--- src/rtl/h3_table_access_stage.sv ---
// Lookup/insert/delete stage behind the H3 hash: one request at a time against a
// single-port bucket memory. Optional hit/miss/collision counters under H3_TABLE_STATS_EN.
module h3_table_access_stage #(
    parameter int KEY_WIDTH      = 32,
    parameter int HASH_ADR_WIDTH = 5,
    parameter int VALUE_WIDTH    = 32,
    parameter int ENTRY_WIDTH    = 1 + KEY_WIDTH + VALUE_WIDTH
) (
    input  logic                      clk,
    input  logic                      rst_n,
    input  logic                      req_valid,
    output logic                      req_ready,
    input  logic [1:0]                req_op,
    input  logic [KEY_WIDTH-1:0]      req_key,
    input  logic [HASH_ADR_WIDTH-1:0] req_hash_adr,
    input  logic [VALUE_WIDTH-1:0]    req_value,
    output logic [HASH_ADR_WIDTH-1:0] mem_adr,
    output logic                      mem_re,
    output logic                      mem_we,
    output logic [ENTRY_WIDTH-1:0]    mem_wdata,
    input  logic [ENTRY_WIDTH-1:0]    mem_rdata,
    output logic                      rsp_valid,
    input  logic                      rsp_ready,
    output logic [1:0]                rsp_status,
    output logic [VALUE_WIDTH-1:0]    rsp_value,
    output logic [2:0]                dbg_state
`ifdef H3_TABLE_STATS_EN
    ,
    output logic [15:0]               stat_hits,
    output logic [15:0]               stat_misses,
    output logic [15:0]               stat_collisions
`endif
);

    localparam logic [2:0] S_IDLE = 3'd0;
    localparam logic [2:0] S_RD   = 3'd1;
    localparam logic [2:0] S_CMP  = 3'd2;
    localparam logic [2:0] S_WR   = 3'd3;
    localparam logic [2:0] S_RSP  = 3'd4;

    localparam logic [1:0] OP_LOOKUP  = 2'b00;
    localparam logic [1:0] OP_INSERT  = 2'b01;
    localparam logic [1:0] OP_DELETE  = 2'b10;
    localparam logic [1:0] OP_ILLEGAL = 2'b11;

    localparam logic [1:0] ST_OK      = 2'b00;
    localparam logic [1:0] ST_NFOUND  = 2'b01;
    localparam logic [1:0] ST_COLL    = 2'b10;
    localparam logic [1:0] ST_ILLEGAL = 2'b11;

    logic [2:0]                r_state;
    logic [1:0]                r_op;
    logic [KEY_WIDTH-1:0]      r_key;
    logic [HASH_ADR_WIDTH-1:0] r_adr;
    logic [VALUE_WIDTH-1:0]    r_value;
    logic [1:0]                r_status;
    logic [VALUE_WIDTH-1:0]    r_rsp_value;

    logic                      w_accept;
    logic                      w_stored_valid;
    logic [KEY_WIDTH-1:0]      w_stored_key;
    logic [VALUE_WIDTH-1:0]    w_stored_value;
    logic                      w_hit;
    logic                      w_rsp_done;

    assign w_accept       = req_valid && (r_state == S_IDLE);
    assign w_stored_valid = mem_rdata[ENTRY_WIDTH-1];
    assign w_stored_key   = mem_rdata[ENTRY_WIDTH-2 -: KEY_WIDTH];
    assign w_stored_value = mem_rdata[VALUE_WIDTH-1:0];
    assign w_hit          = w_stored_valid && (w_stored_key == r_key);
    assign w_rsp_done     = (r_state == S_RSP) && rsp_ready;

    assign req_ready  = (r_state == S_IDLE);
    assign rsp_valid  = (r_state == S_RSP);
    assign rsp_status = r_status;
    assign rsp_value  = r_rsp_value;
    assign dbg_state  = r_state;
    assign mem_adr    = r_adr;
    assign mem_re     = (r_state == S_RD);
    assign mem_we     = (r_state == S_WR);
    // A delete is the only other writing op, and it clears the whole word.
    assign mem_wdata  = ((r_state == S_WR) && (r_op == OP_INSERT)) ? {1'b1, r_key, r_value}
                                                                  : '0;

    always_ff @(posedge clk or negedge rst_n) begin
        if (!rst_n) begin
            r_state     <= S_IDLE;
            r_op        <= OP_LOOKUP;
            r_key       <= '0;
            r_adr       <= '0;
            r_value     <= '0;
            r_status    <= ST_OK;
            r_rsp_value <= '0;
        end else begin
            case (r_state)
                S_IDLE: begin
                    if (w_accept) begin
                        r_op        <= req_op;
                        r_key       <= req_key;
                        r_adr       <= req_hash_adr;
                        r_value     <= req_value;
                        r_rsp_value <= '0;
                        if (req_op == OP_ILLEGAL) begin
                            r_status <= ST_ILLEGAL;
                            r_state  <= S_RSP;
                        end else begin
                            r_status <= ST_OK;
                            r_state  <= S_RD;
                        end
                    end
                end
                S_RD: r_state <= S_CMP;
                S_CMP: begin
                    case (r_op)
                        OP_LOOKUP: begin
                            r_status    <= w_hit ? ST_OK : ST_NFOUND;
                            r_rsp_value <= w_hit ? w_stored_value : '0;
                            r_state     <= S_RSP;
                        end
                        OP_INSERT: begin
                            if (!w_stored_valid || w_hit) begin
                                r_state <= S_WR;
                            end else begin
                                r_status <= ST_COLL;
                                r_state  <= S_RSP;
                            end
                        end
                        OP_DELETE: begin
                            if (w_hit) begin
                                r_state <= S_WR;
                            end else begin
                                r_status <= ST_NFOUND;
                                r_state  <= S_RSP;
                            end
                        end
                        default: r_state <= S_RSP;
                    endcase
                end
                S_WR: begin
                    r_status <= ST_OK;
                    r_state  <= S_RSP;
                end
                S_RSP: begin
                    if (rsp_ready) r_state <= S_IDLE;
                end
                default: r_state <= S_IDLE;
            endcase
        end
    end

`ifdef H3_TABLE_STATS_EN
    logic [15:0] r_stat_hits;
    logic [15:0] r_stat_misses;
    logic [15:0] r_stat_collisions;

    // Counted on the response handshake so each op is counted exactly once.
    always_ff @(posedge clk or negedge rst_n) begin
        if (!rst_n) begin
            r_stat_hits       <= '0;
            r_stat_misses     <= '0;
            r_stat_collisions <= '0;
        end else if (w_rsp_done) begin
            if ((r_op == OP_LOOKUP) && (r_status == ST_OK) && (r_stat_hits != 16'hFFFF))
                r_stat_hits <= r_stat_hits + 16'd1;
            if ((r_status == ST_NFOUND) && (r_stat_misses != 16'hFFFF))
                r_stat_misses <= r_stat_misses + 16'd1;
            if ((r_status == ST_COLL) && (r_stat_collisions != 16'hFFFF))
                r_stat_collisions <= r_stat_collisions + 16'd1;
        end
    end

    assign stat_hits       = r_stat_hits;
    assign stat_misses     = r_stat_misses;
    assign stat_collisions = r_stat_collisions;
`else
    logic w_unused_rsp_done;
    assign w_unused_rsp_done = w_rsp_done;
`endif

endmodule
--- config.mk ---
export PLATFORM = ihp-sg13g2
export DESIGN_NAME = h3_table_access_stage
export DESIGN_NICKNAME = d
export VERILOG_FILES = /design/src/rtl/h3_table_access_stage.sv
export SDC_FILE = /design/constraint.sdc
export NUM_CORES = 1
export LEC_CHECK = 0
export BUFFER_PORTS_ARGS = -buffer_cell sg13g2_buf_2
export CORE_MARGIN = 20
export CORE_UTILIZATION = 52
export DETAILED_ROUTE_END_ITERATION = 12
export GPL_ROUTABILITY_DRIVEN = 0
export PLACE_DENSITY = 0.95
export SLEW_MARGIN = 20
export SYNTH_ARGS = -nofsm -noshare
export SYNTH_HDL_FRONTEND = slang
export SYNTH_SLANG_ARGS = --single-unit
--- constraint.sdc ---
create_clock -name clk -period 3.2 [get_ports clk]
set_clock_uncertainty 0.1 [all_clocks]
set_input_delay 0.32 -clock clk [delete_from_list [all_inputs] [get_ports clk]]
set_output_delay 0.32 -clock clk [all_outputs]
set_load 0.02 [all_outputs]
After elaboration in Yosys (flattened, before gate mapping):

Cells that the tools add are included.

* eq/ne operators: 14
* muxes and demuxes: 19
* reductions and logical operators: 13

Operators by type and width (number)
* $mux 32: 3
* $mux 65: 1
* $pmux 32 s2: 1
* $eq 32x32->1: 1
* $mux 3: 5
* $pmux 3 s5: 1
* $pmux 2 s3: 2
* $mux 2: 4
* $eq 3x2->1 const B: 2
* $ne 2x1->1 const B: 3
* $ne 3x3->1 const B: 2
* $pmux 3 s2: 1
* $reduce_and 5->1: 1
* $eq 2x2->1 const B: 2
* $ne 4x3->1 const B: 1
* $reduce_and 2->1: 2
* $eq 3x1->1 const B: 1
* $eq 3x3->1 const B: 1
* $logic_and 1x1->1: 3
* $logic_not 3->1: 1
* $reduce_and 3->1: 1
* $reduce_bool 3->1: 1
* $eq 2x1->1 const B: 1
* $logic_not 2->1: 1
* 4 further kinds: 4

* register bits after elaboration: 108
* input bits: 140
* output and inout port bits: 111

Logic depth before layout (Yosys ltp):

Gate-level depths: netlist (run 1).

* depth in word-level cells: 6
* mapped depth: 9

Worst setup path before layout (run 1):

No wires, ideal clock.

* kind: flip-flop to output port
* start: register r_state[1], in the netlist dbg_state[1]
* end: output port mem_wdata[10]
* data arrival time: 1173 ps
* required time: 2780 ps
* slack: 1607 ps
* stages on the path, launching flop included: 9
* path buffers: 4
* cells stage by stage: dfrbpq_1 > buf_2 > nor2b_2 > and2_1 > and2_1 > buf_1 > buf_2 > buf_2 > and2_1

* word-level cells in the longest chain between the ends: 3

Ends and longest elaborated chain
* start, declared: RTL line 51 `logic [2:0] r_state;`
* start signal, assigned: RTL line 87 `r_state <= S_IDLE;`
* start signal, assigned: RTL line 105 `r_state <= S_RSP;`
* start signal, assigned: RTL line 108 `r_state <= S_RD;`
* $eq 3x2->1
* via mem_we: RTL line 19 `output logic mem_we,`
* $logic_and 1x1->1: RTL line 82 `assign mem_wdata = ((r_state == S_WR) && (r_op == OP_INSERT)) ? {1'b1, r_key, r_value}`
* $mux 65: RTL line 82
* end, declared: RTL line 20 `output logic [ENTRY_WIDTH-1:0] mem_wdata,`

The timed path passes the listed nets, and every way through them passes these cells.

Worst setup path in the final report (run 1):

* start: register r_state[1], in the netlist dbg_state[1]
* end: output port mem_wdata[36]

* word-level cells in the longest chain between the ends: 3

Ends and longest elaborated chain (RTL line)
* $eq 3x2->1: 82
* $logic_and 1x1->1: 82
* $mux 65: 82

No other way between the ends.

==> results_dict.tcl, run 1 <==
set metrics [dict create \
    status "complete, but fails checks" \
    violations "fanout limit" \
    place_inst 697 \
    synth_area_um2 9160 \
    ff_latch_area_um2 5290 \
    route.metal3.wl_mm 8.48 \
    synth-seq-cells 108 \
    fin_nets 856 \
    grt_pass1_wl_mm 33.1 \
    ys_top_cells_by_area "dfrbpq_1 58%, mux2_1 14%, and2_1 6.6%, xor2_1 4.9%, a22oi_1 3.9%" \
    maxCapViolations 0 \
    cp_slowest_cell "dfrbpq_1" \
    critical_path_class "flip-flop to primary output" \
    io_pins 251 \
    root_buffer "buf_4" \
    p_leak_nw 419 \
    detail_route.wl_per_cell_um 32.1 \
    worst_slew_pin_slew_ns 0.311 \
    die_x_um 173 \
    globalRouteOverflowTotal 0 \
    critPathLaunchType "flip-flop" \
    fin_tns_setup_ns 0 \
    cts_sinks 108 \
    dr_wl_metal4_mm 1.25 \
    endpoint_kind "primary output" \
    fp.dieH_um 173 \
    worstHoldPathType "input pin to flip-flop" \
    grt_max_degree 17 \
    clock_latency_ns 0.33 \
    multi_input_area_um2 3300 \
    fin_crit_sh_pct 71.2 \
    antenna_found_initial 0 \
    seq_area_frac_synth_pct 57.8 \
    max_stage_delay_ns 0.25 \
    fin_ws_ns 0.923 \
    htree_levels 4 \
    drtIter0Drc 255 \
    drv_fanout 1 \
    cts_tree "built" \
    maxSlewHeadroom_pct 87.6 \
    path_cells "nor2b_2 > and2_1 > and2_1 > buf_1 > buf_1 > buf_1 > and2_1 > buf_2" \
    critPathBufInv 4 \
    drtPass1Iterations 4 \
    powerDensity_nw_per_um2 377 \
    rows 34 \
    pre_cts_ws_ns 0.967 \
    netlist_instances 427 \
    required_ns 2.78 \
    clk_pin_slew_ns 0.04 \
    clockBufferDepth 2 \
    cts-buffers-inserted 17 \
    portBuffers 250 \
    routed_wl_mm 23.0 \
    num_vias 4209 \
    first_global_vias 4371 \
    finish.utilization_pct 69.3 \
    coreArea_um2 17000 \
    fill_cells 762 \
    slew_viol_final 0 \
    synth_top_area_share_pct 57.8 \
    max-vdd-ir-drop_mv 6.72 \
    max_freq_mhz 439 \
    power.total_mw 4.45 \
    dieArea_um2 29800 \
    areaGrowthSynthToFinish_pct 28.9 \
    wl_metal2_mm 13.3 \
    setup_viol 0 \
    taps 0 \
    grtUsageTotal_pct 10.2 \
    ctsHoldBuffers 0 \
    fin_cells 718 \
    drive_gt1_share_pct 38.7 \
    hold_viol 0 \
    antenna_cells 0 \
    viasPerCell 5.86 \
    syn_nets 567 \
    detailed_place_hpwl_mm 19.7 \
    synth.distinct_cells 32 \
    cp_max_fo 8 \
    drcViolationCount 0 \
    start_util_pct 53.8 \
    path_delay_family "buffers and inverters" \
    syn_area_per_cell_um2 21.4 \
    post_cts.repair.setup_buffers 0 \
    ys.flop_type "dfrbpq_1" \
    yosys_warnings 1 \
    period_minus_slack_ns 2.28 \
    cp.arrival_ns 1.86 \
    rsz0062_at_grt "false" \
    ant_nets 0 \
    synth_top_area_cell "dfrbpq_1" \
    cts-resized-gates 0 \
]
[power by group]
group | switching, mW | internal (mW) | total, mW
Clock | 0.308 | 0.380 | 0.689
Combinational | 0.442 | 0.592 | 1.03
Sequential | 0.242 | 2.48 | 2.72
[final timing paths]
kind                                      startpoint                         to  slack [ns]  cells after the start
max in group asynchronous                      rst_n   rsp_value[6]$_DFFE_PN0P_        2.14                      4
max reg2reg                     r_key[9]$_DFFE_PN0P_  rsp_value[18]$_DFFE_PN0P_        1.10                     10
min reg2reg                rsp_status[1]$_DFFE_PN0P_  rsp_status[1]$_DFFE_PN0P_        0.20                      2
min                                     mem_rdata[7]   rsp_value[7]$_DFFE_PN0P_        0.07                      3
min in group asynchronous                      rst_n     r_value[4]$_DFFE_PN0P_        0.10                      1
max                         dbg_state[1]$_DFFE_PN0P_              mem_wdata[36]        0.92                      8
[routing by layer]
metal | track usage, % | vias to the layer above | share of wire [%]
Metal1 | - | 2100 | -
Metal2 | 28.4 | 1961 | 58
Metal3 | 13.4 | 148 | 37
Metal4 | 0.695 | 0 | 5.4
Metal5 | 0 | - | 0
[Yosys cell counts (2+ instances only)]
master and number:
and2_1 67, inv_1 37, buf_2 15, buf_4 3
buf_1 4, o21ai_1 4, nand2_1 5, nor4_1 8
nand3_1 2, nor2_1 5, nor4_2 4, or2_1 3
mux2_1 71, buf_16 3, nand4_1 2, nand2b_1 2
nor2b_2 2, a22oi_1 33, dfrbpq_1 108, xor2_1 31
nor3_1 7
[kinds of logic after synthesis]
group,synth area share [%]
xor+xnor,5.07
compound gates,4.86
flops,57.8
mux,14.3
buf+inv,6.22
simple gates,11.8
[state kept, by name (all words and copies together) (netlist names)]
signal      flops
rsp_status      2
rsp_value      32
r_key          32
r_value        32
mem_adr         5
r_op            2
dbg_state       3
[through the flow]
stage | instance area [um2] | hold slack (ns)
finish | 11800 | 0.0690
global route | 11800 | 0.0386
CTS | 11800 | 0.0495
detailed placement | 11400 | 0.195
global placement | 11400 | 0.189
floorplan | 9160 | 0.198
[layout make-up]
class                   count  share of cell area (%)
flip-flops and latches    108                    44.8
multi-input cells         256                    27.9
repair buffers            296                    22.0
clock buffers              17                    3.32
inverters                  37                    1.71
clock inverters             4                   0.184
[worst register-to-register path: cells and delay by family (launching register included)]
kind | cells | stage delay [ns]
simple gates | 4 | 0.92
flops | 1 | 0.21
xor+xnor | 1 | 0.12
buf+inv | 4 | 0.54
compound gates | 1 | 0.09
[layout by cell type (no fill, tap or decap), types with 2 or more instances in the layout]
cell      instances
a22oi_1          33
and2_1           67
buf_1            46
buf_2           250
buf_8            16
dfrbpq_1        108
inv_1            41
mux2_1           71
nand2_1           5
nand2b_1          2
nand3_1           2
nand4_1           2
nor2_1            5
nor2b_2           2
nor3_1            7
nor4_1            8
nor4_2            4
o21ai_1           4
or2_1             3
xor2_1           31
(Power assumes the default switching activity.)
==> run 2, diff against run 1 <==
CORE_UTILIZATION = 49   (was 52)
PLACE_DENSITY = 0.93   (was 0.95)
clock period = 2.1 ns   (was 3.2 ns; I/O delays follow)
==> results_dict.tcl, run 2 (same netlist as run 1, synthesis figures left out) <==
set metrics [dict create \
    grtUsageTotal_pct 11.4 \
    antenna_found_initial 0 \
    crit_path_frequent_cell "and2_1" \
    cts_tree "built" \
    max_stage_delay_ns 0.27 \
    endpoint_kind "primary output" \
    first_global_vias 4885 \
    drcViolationCount 0 \
    fin_ws_ns 0.150 \
    cp.arrival_ns 1.64 \
    fin_crit_sh_pct 92.8 \
    coreArea_um2 18000 \
    clockBufferDepth 2 \
    critical_path_class "flip-flop to primary output" \
    required_ns 1.79 \
    die_x_um 177 \
    viasPerCell 5.87 \
    dr_wl_metal4_mm 1.71 \
    antenna_cells 0 \
    io_pins 251 \
    rsz0062_at_grt "false" \
    status "complete, but fails checks" \
    drtPass1Iterations 5 \
    cp_max_fo 8 \
    detail_route.wl_per_cell_um 33.0 \
    finalHoldWorstSlack_ns 0.0119 \
    fp.dieH_um 177 \
    violations "fanout limit" \
    globalRouteOverflowTotal 0 \
    wl_metal2_mm 15.9 \
    start_util_pct 50.8 \
    power.total_mw 6.96 \
    worstHoldPathType "input pin to flip-flop" \
    period_minus_slack_ns 1.95 \
    maxSlewHeadroom_pct 88.8 \
    grt_pass1_wl_mm 39.1 \
    root_buffer "buf_4" \
    pre_cts_ws_ns 0.257 \
    p_leak_nw 421 \
    cts_sinks 108 \
    final_cell_mix "254 x buf_2, 108 x dfrbpq_1, 103 x dlygate4sd3_1" \
    cp_slowest_cell "dfrbpq_1" \
    num_vias 4838 \
    dieArea_um2 31200 \
    detailed_place_hpwl_mm 19.6 \
    rows 35 \
    hold_viol 0 \
    critPathLaunchType "flip-flop" \
    areaGrowthSynthToFinish_pct 47.8 \
    portBuffers 250 \
    finish.utilization_pct 75.1 \
    drv_fanout 1 \
    powerDensity_nw_per_um2 514 \
    fill_cells 684 \
    final_common_cell "buf_2" \
    clk_pin_slew_ns 0.04 \
    slew_viol_final 0 \
    fin_tns_setup_ns 0 \
    route.metal3.wl_mm 9.59 \
    grt_max_degree 17 \
    setup_viol 0 \
    drive_gt1_share_pct 34.5 \
    htree_levels 4 \
    clock_latency_ns 0.33 \
    max-vdd-ir-drop_mv 10.8 \
    cts-buffers-inserted 17 \
    taps 0 \
    fin_nets 962 \
    ant_nets 0 \
    maxCapViolations 0 \
    worst_slew_pin_slew_ns 0.282 \
    drtIter0Drc 318 \
    routed_wl_mm 27.2 \
    max_freq_mhz 513 \
    path_cells "nor2b_2 > and2_1 > and2_2 > buf_8 > buf_1 > and2_1 > buf_2" \
    regToRegSetupSlack_ns 0.21 \
]
[run 2: final cells by class]
class / instances / area, um2 / share of cell area (%)
Sequential cell: 108 / 5290 / 39.1
Timing Repair Buffer: 402 / 4330 / 32.0
Clock inverter: 4 / 21.8 / 0.161
Inverter: 37 / 201 / 1.49
Multi-Input combinational cell: 256 / 3300 / 24.4
Clock buffer: 17 / 392 / 2.90
[run 2: what timing repair did]
| action | 4_1_cts | 5_1_grt |
|---|---|---|
| hold buffers | 102 | 1 |
| endpoints found under the setup margin | 0 | 45 |
| resized for setup | 0 | 2 |
| endpoints found under the hold margin | 102 | 1 |
| setup buffers | 0 | 0 |
[run 2: worst max-delay path: cells and delay by family, from the launching register on]
kind                   cells  cell delay, ns
buffers and inverters      3            0.38
and+or+nand+nor            4            0.66
DFF                        1            0.27
[run 2: metrics by stage]
stage / cells / area (um2)
floorplan: 427 / 9160
global placement: 700 / 11400
detailed placement: 700 / 11400
CTS: 823 / 13500
global route: 824 / 13500
finish: 824 / 13500
[run 2: metal layers]
metal	share of wire, %	GRT usage, %
Metal2	58	33.7
Metal3	35	13.7
Metal4	6.3	1.01
Metal5	0	0
[run 2: worst paths after layout]
path,start,end,cells after the start
min in group asynchronous,rst_n,rsp_value[8]$_DFFE_PN0P_,2
min reg2reg,rsp_status[1]$_DFFE_PN0P_,rsp_status[1]$_DFFE_PN0P_,2
max reg2reg,r_key[9]$_DFFE_PN0P_,rsp_value[5]$_DFFE_PN0P_,8
min,rsp_ready,dbg_state[0]$_DFFE_PN0P_,3
max,dbg_state[1]$_DFFE_PN0P_,mem_wdata[31],7
max in group asynchronous,rst_n,dbg_state[2]$_DFFE_PN0P_,3
[run 2: report_power, final]
part	switching, mW	total (mW)	internal [mW]
Combinational	0.729	1.74	1.01
Clock	0.486	1.07	0.580
Sequential	0.370	4.15	3.78
Total	1.59	6.96	5.37
==> run 3, diff against run 2 <==
CELL_PAD_IN_SITES_DETAIL_PLACEMENT = 0   (was unset)
CELL_PAD_IN_SITES_GLOBAL_PLACEMENT = 1   (was unset)
CORE_UTILIZATION = 38   (was 49)
PLACE_DENSITY = 0.91   (was 0.93)
==> results_dict.tcl, run 3 (same netlist as run 1, synthesis figures left out) <==
set metrics [dict create \
    htree_levels 4 \
    antenna_cells 0 \
    max-vdd-ir-drop_mv 7.56 \
    cp_max_fo 8 \
    whs_endpoint "r_key[18]$_DFFE_PN0P_" \
    crit_path_frequent_cell "and2_1" \
    rows 40 \
    drtPass1Iterations 4 \
    reg2reg_to "rsp_value[16]$_DFFE_PN0P_" \
    rr_startpoint "r_key[16]$_DFFE_PN0P_" \
    num_vias 4539 \
    globalRouteOverflowTotal 0 \
    setup_viol 0 \
    period_minus_slack_ns 1.92 \
    place_inst 704 \
    use_metal2_pct 23.2 \
    detailed_place_hpwl_mm 19.9 \
    fin_crit_sh_pct 91.6 \
    coreArea_um2 23400 \
    grt_use_metal4_pct 0.267 \
    clockBufferDepth 2 \
    regToRegSetupSlack_ns 0.21 \
    maxCapViolations 0 \
    io_pins 251 \
    max_freq_mhz 520 \
    cts_sinks 108 \
    worst_slew_pin_slew_ns 0.320 \
    cp_slowest_cell "dfrbpq_1" \
    first_global_vias 4770 \
    drcViolationCount 0 \
    ant_nets 0 \
    path_delay_family "simple AND/OR/NAND/NOR gates" \
    cp.arrival_ns 1.61 \
    maxSlewHeadroom_pct 87.2 \
    r2r_cells 9 \
    grt_busiest_layer "Metal2" \
    hold_viol 0 \
    critical_path_class "flip-flop to primary output" \
    grtUsageTotal_pct 8.57 \
    root_buffer "buf_8" \
    antenna_found_initial 0 \
    holdPathStages 2 \
    powerDensity_nw_per_um2 559 \
    endpoint_kind "primary output" \
    slew_viol_final 0 \
    cts_tree "built" \
    grt_pass1_wl_mm 36.6 \
    areaGrowthSynthToFinish_pct 47.8 \
    critPathLaunchType "flip-flop" \
    fin_cells 805 \
    fin_tns_setup_ns 0 \
    drv_fanout 1 \
    dieArea_um2 38100 \
    post_cts.repair.setup_buffers 0 \
    drtIter0Drc 292 \
    drive_gt1_share_pct 35.2 \
    final_cell_mix "254 x buf_2, 108 x dfrbpq_1, 80 x dlygate4sd3_1" \
    p_leak_nw 742 \
    critPathBufInv 3 \
    rsz0062_at_grt "false" \
    routed_wl_mm 25.5 \
    portBuffers 250 \
    violations "fanout limit" \
    viasPerCell 5.64 \
    fin_nets 943 \
    detail_route.wl_per_cell_um 31.7 \
    worstHoldPathType "input pin to flip-flop" \
    clk_pin_slew_ns 0.03 \
    die_x_um 195 \
    taps 0 \
    fp.dieH_um 195 \
    required_ns 1.79 \
    gr-usage-metal3_pct 12.1 \
    start_util_pct 39.1 \
    hold_start "req_key[18]" \
    cts-buffers-inserted 17 \
    final_common_cell "buf_2" \
    status "complete, but fails checks" \
    grt_max_degree 17 \
    max_stage_delay_ns 0.25 \
    clock_latency_ns 0.29 \
    path_cells "nor2b_2 > and2_1 > and2_1 > buf_2 > buf_1 > and2_1 > buf_2" \
]
## run 3: cell count changes in the layout (fill, tap and decap cells not counted), sizes merged
cell / previous run / this run
dlygate4sd3: 103 / 80
buf: 316 / 320
## run 3: stage by stage
step | instance area (um2) | worst slack, ns | power (mW) | utilization (%) | hold slack, ns
finish | 13500 | 0.176 | 7.56 | 57.7 | 0.0148
CTS | 13300 | 0.0527 | 7.59 | 56.8 | 0.000541
detailed placement | 11500 | 0.172 | 5.77 | 48.9 | 0.197
global route | 13500 | 0.00255 | 7.86 | 57.7 | 0.000429
floorplan | 9160 | 0.617 | 5.23 | - | 0.198
global placement | 11500 | 0.257 | 5.71 | 48.9 | 0.191
## run 3: what timing repair did
action / CTS / global route
endpoints found under the hold margin: 67 / 13
hold buffers: 67 / 13
resized for setup: 0 / 2
setup endpoints to repair: 0 / 20
## run 3: how the worst max path moves through the flow
stage,cells past startpoint,slack [ns],from,to
after global placement,10,0.26,mem_rdata[57],rsp_value[15]$_DFFE_PN0P_
after floorplan,8,0.62,dbg_state[1]$_DFFE_PN0P_,mem_wdata[10]
after CTS,7,0.05,dbg_state[1]$_DFFE_PN0P_,mem_wdata[26]
final,7,0.18,dbg_state[1]$_DFFE_PN0P_,mem_wdata[23]
after global routing,7,0.003,dbg_state[1]$_DFFE_PN0P_,mem_wdata[21]
after detailed placement,10,0.17,mem_rdata[48],rsp_value[16]$_DFFE_PN0P_
## run 3: per-layer routing
layer | part of all wire (%) | routed length, um | vias up
Metal4 | 3.9 | 995 | 0
Metal5 | 0 | 0 | -
Metal1 | - | - | 2281
Metal3 | 39 | 9950 | 119
Metal2 | 57 | 14600 | 2139
## run 3: final cells by class
| cell class | count | area [um2] |
|---|---|---|
| Timing Repair Buffer | 383 | 3970 |
| Fill cell | 1195 | 9910 |
| Multi-Input combinational cell | 256 | 3300 |
| Clock inverter | 4 | 21.8 |
| Inverter | 37 | 201 |
| Clock buffer | 17 | 749 |
| Sequential cell | 108 | 5290 |
## run 3: where the power goes
group | total, mW | internal, mW | switching, mW
logic | 1.69 | 0.990 | 0.697
registers | 4.15 | 3.79 | 0.366
clock network | 1.72 | 1.14 | 0.578
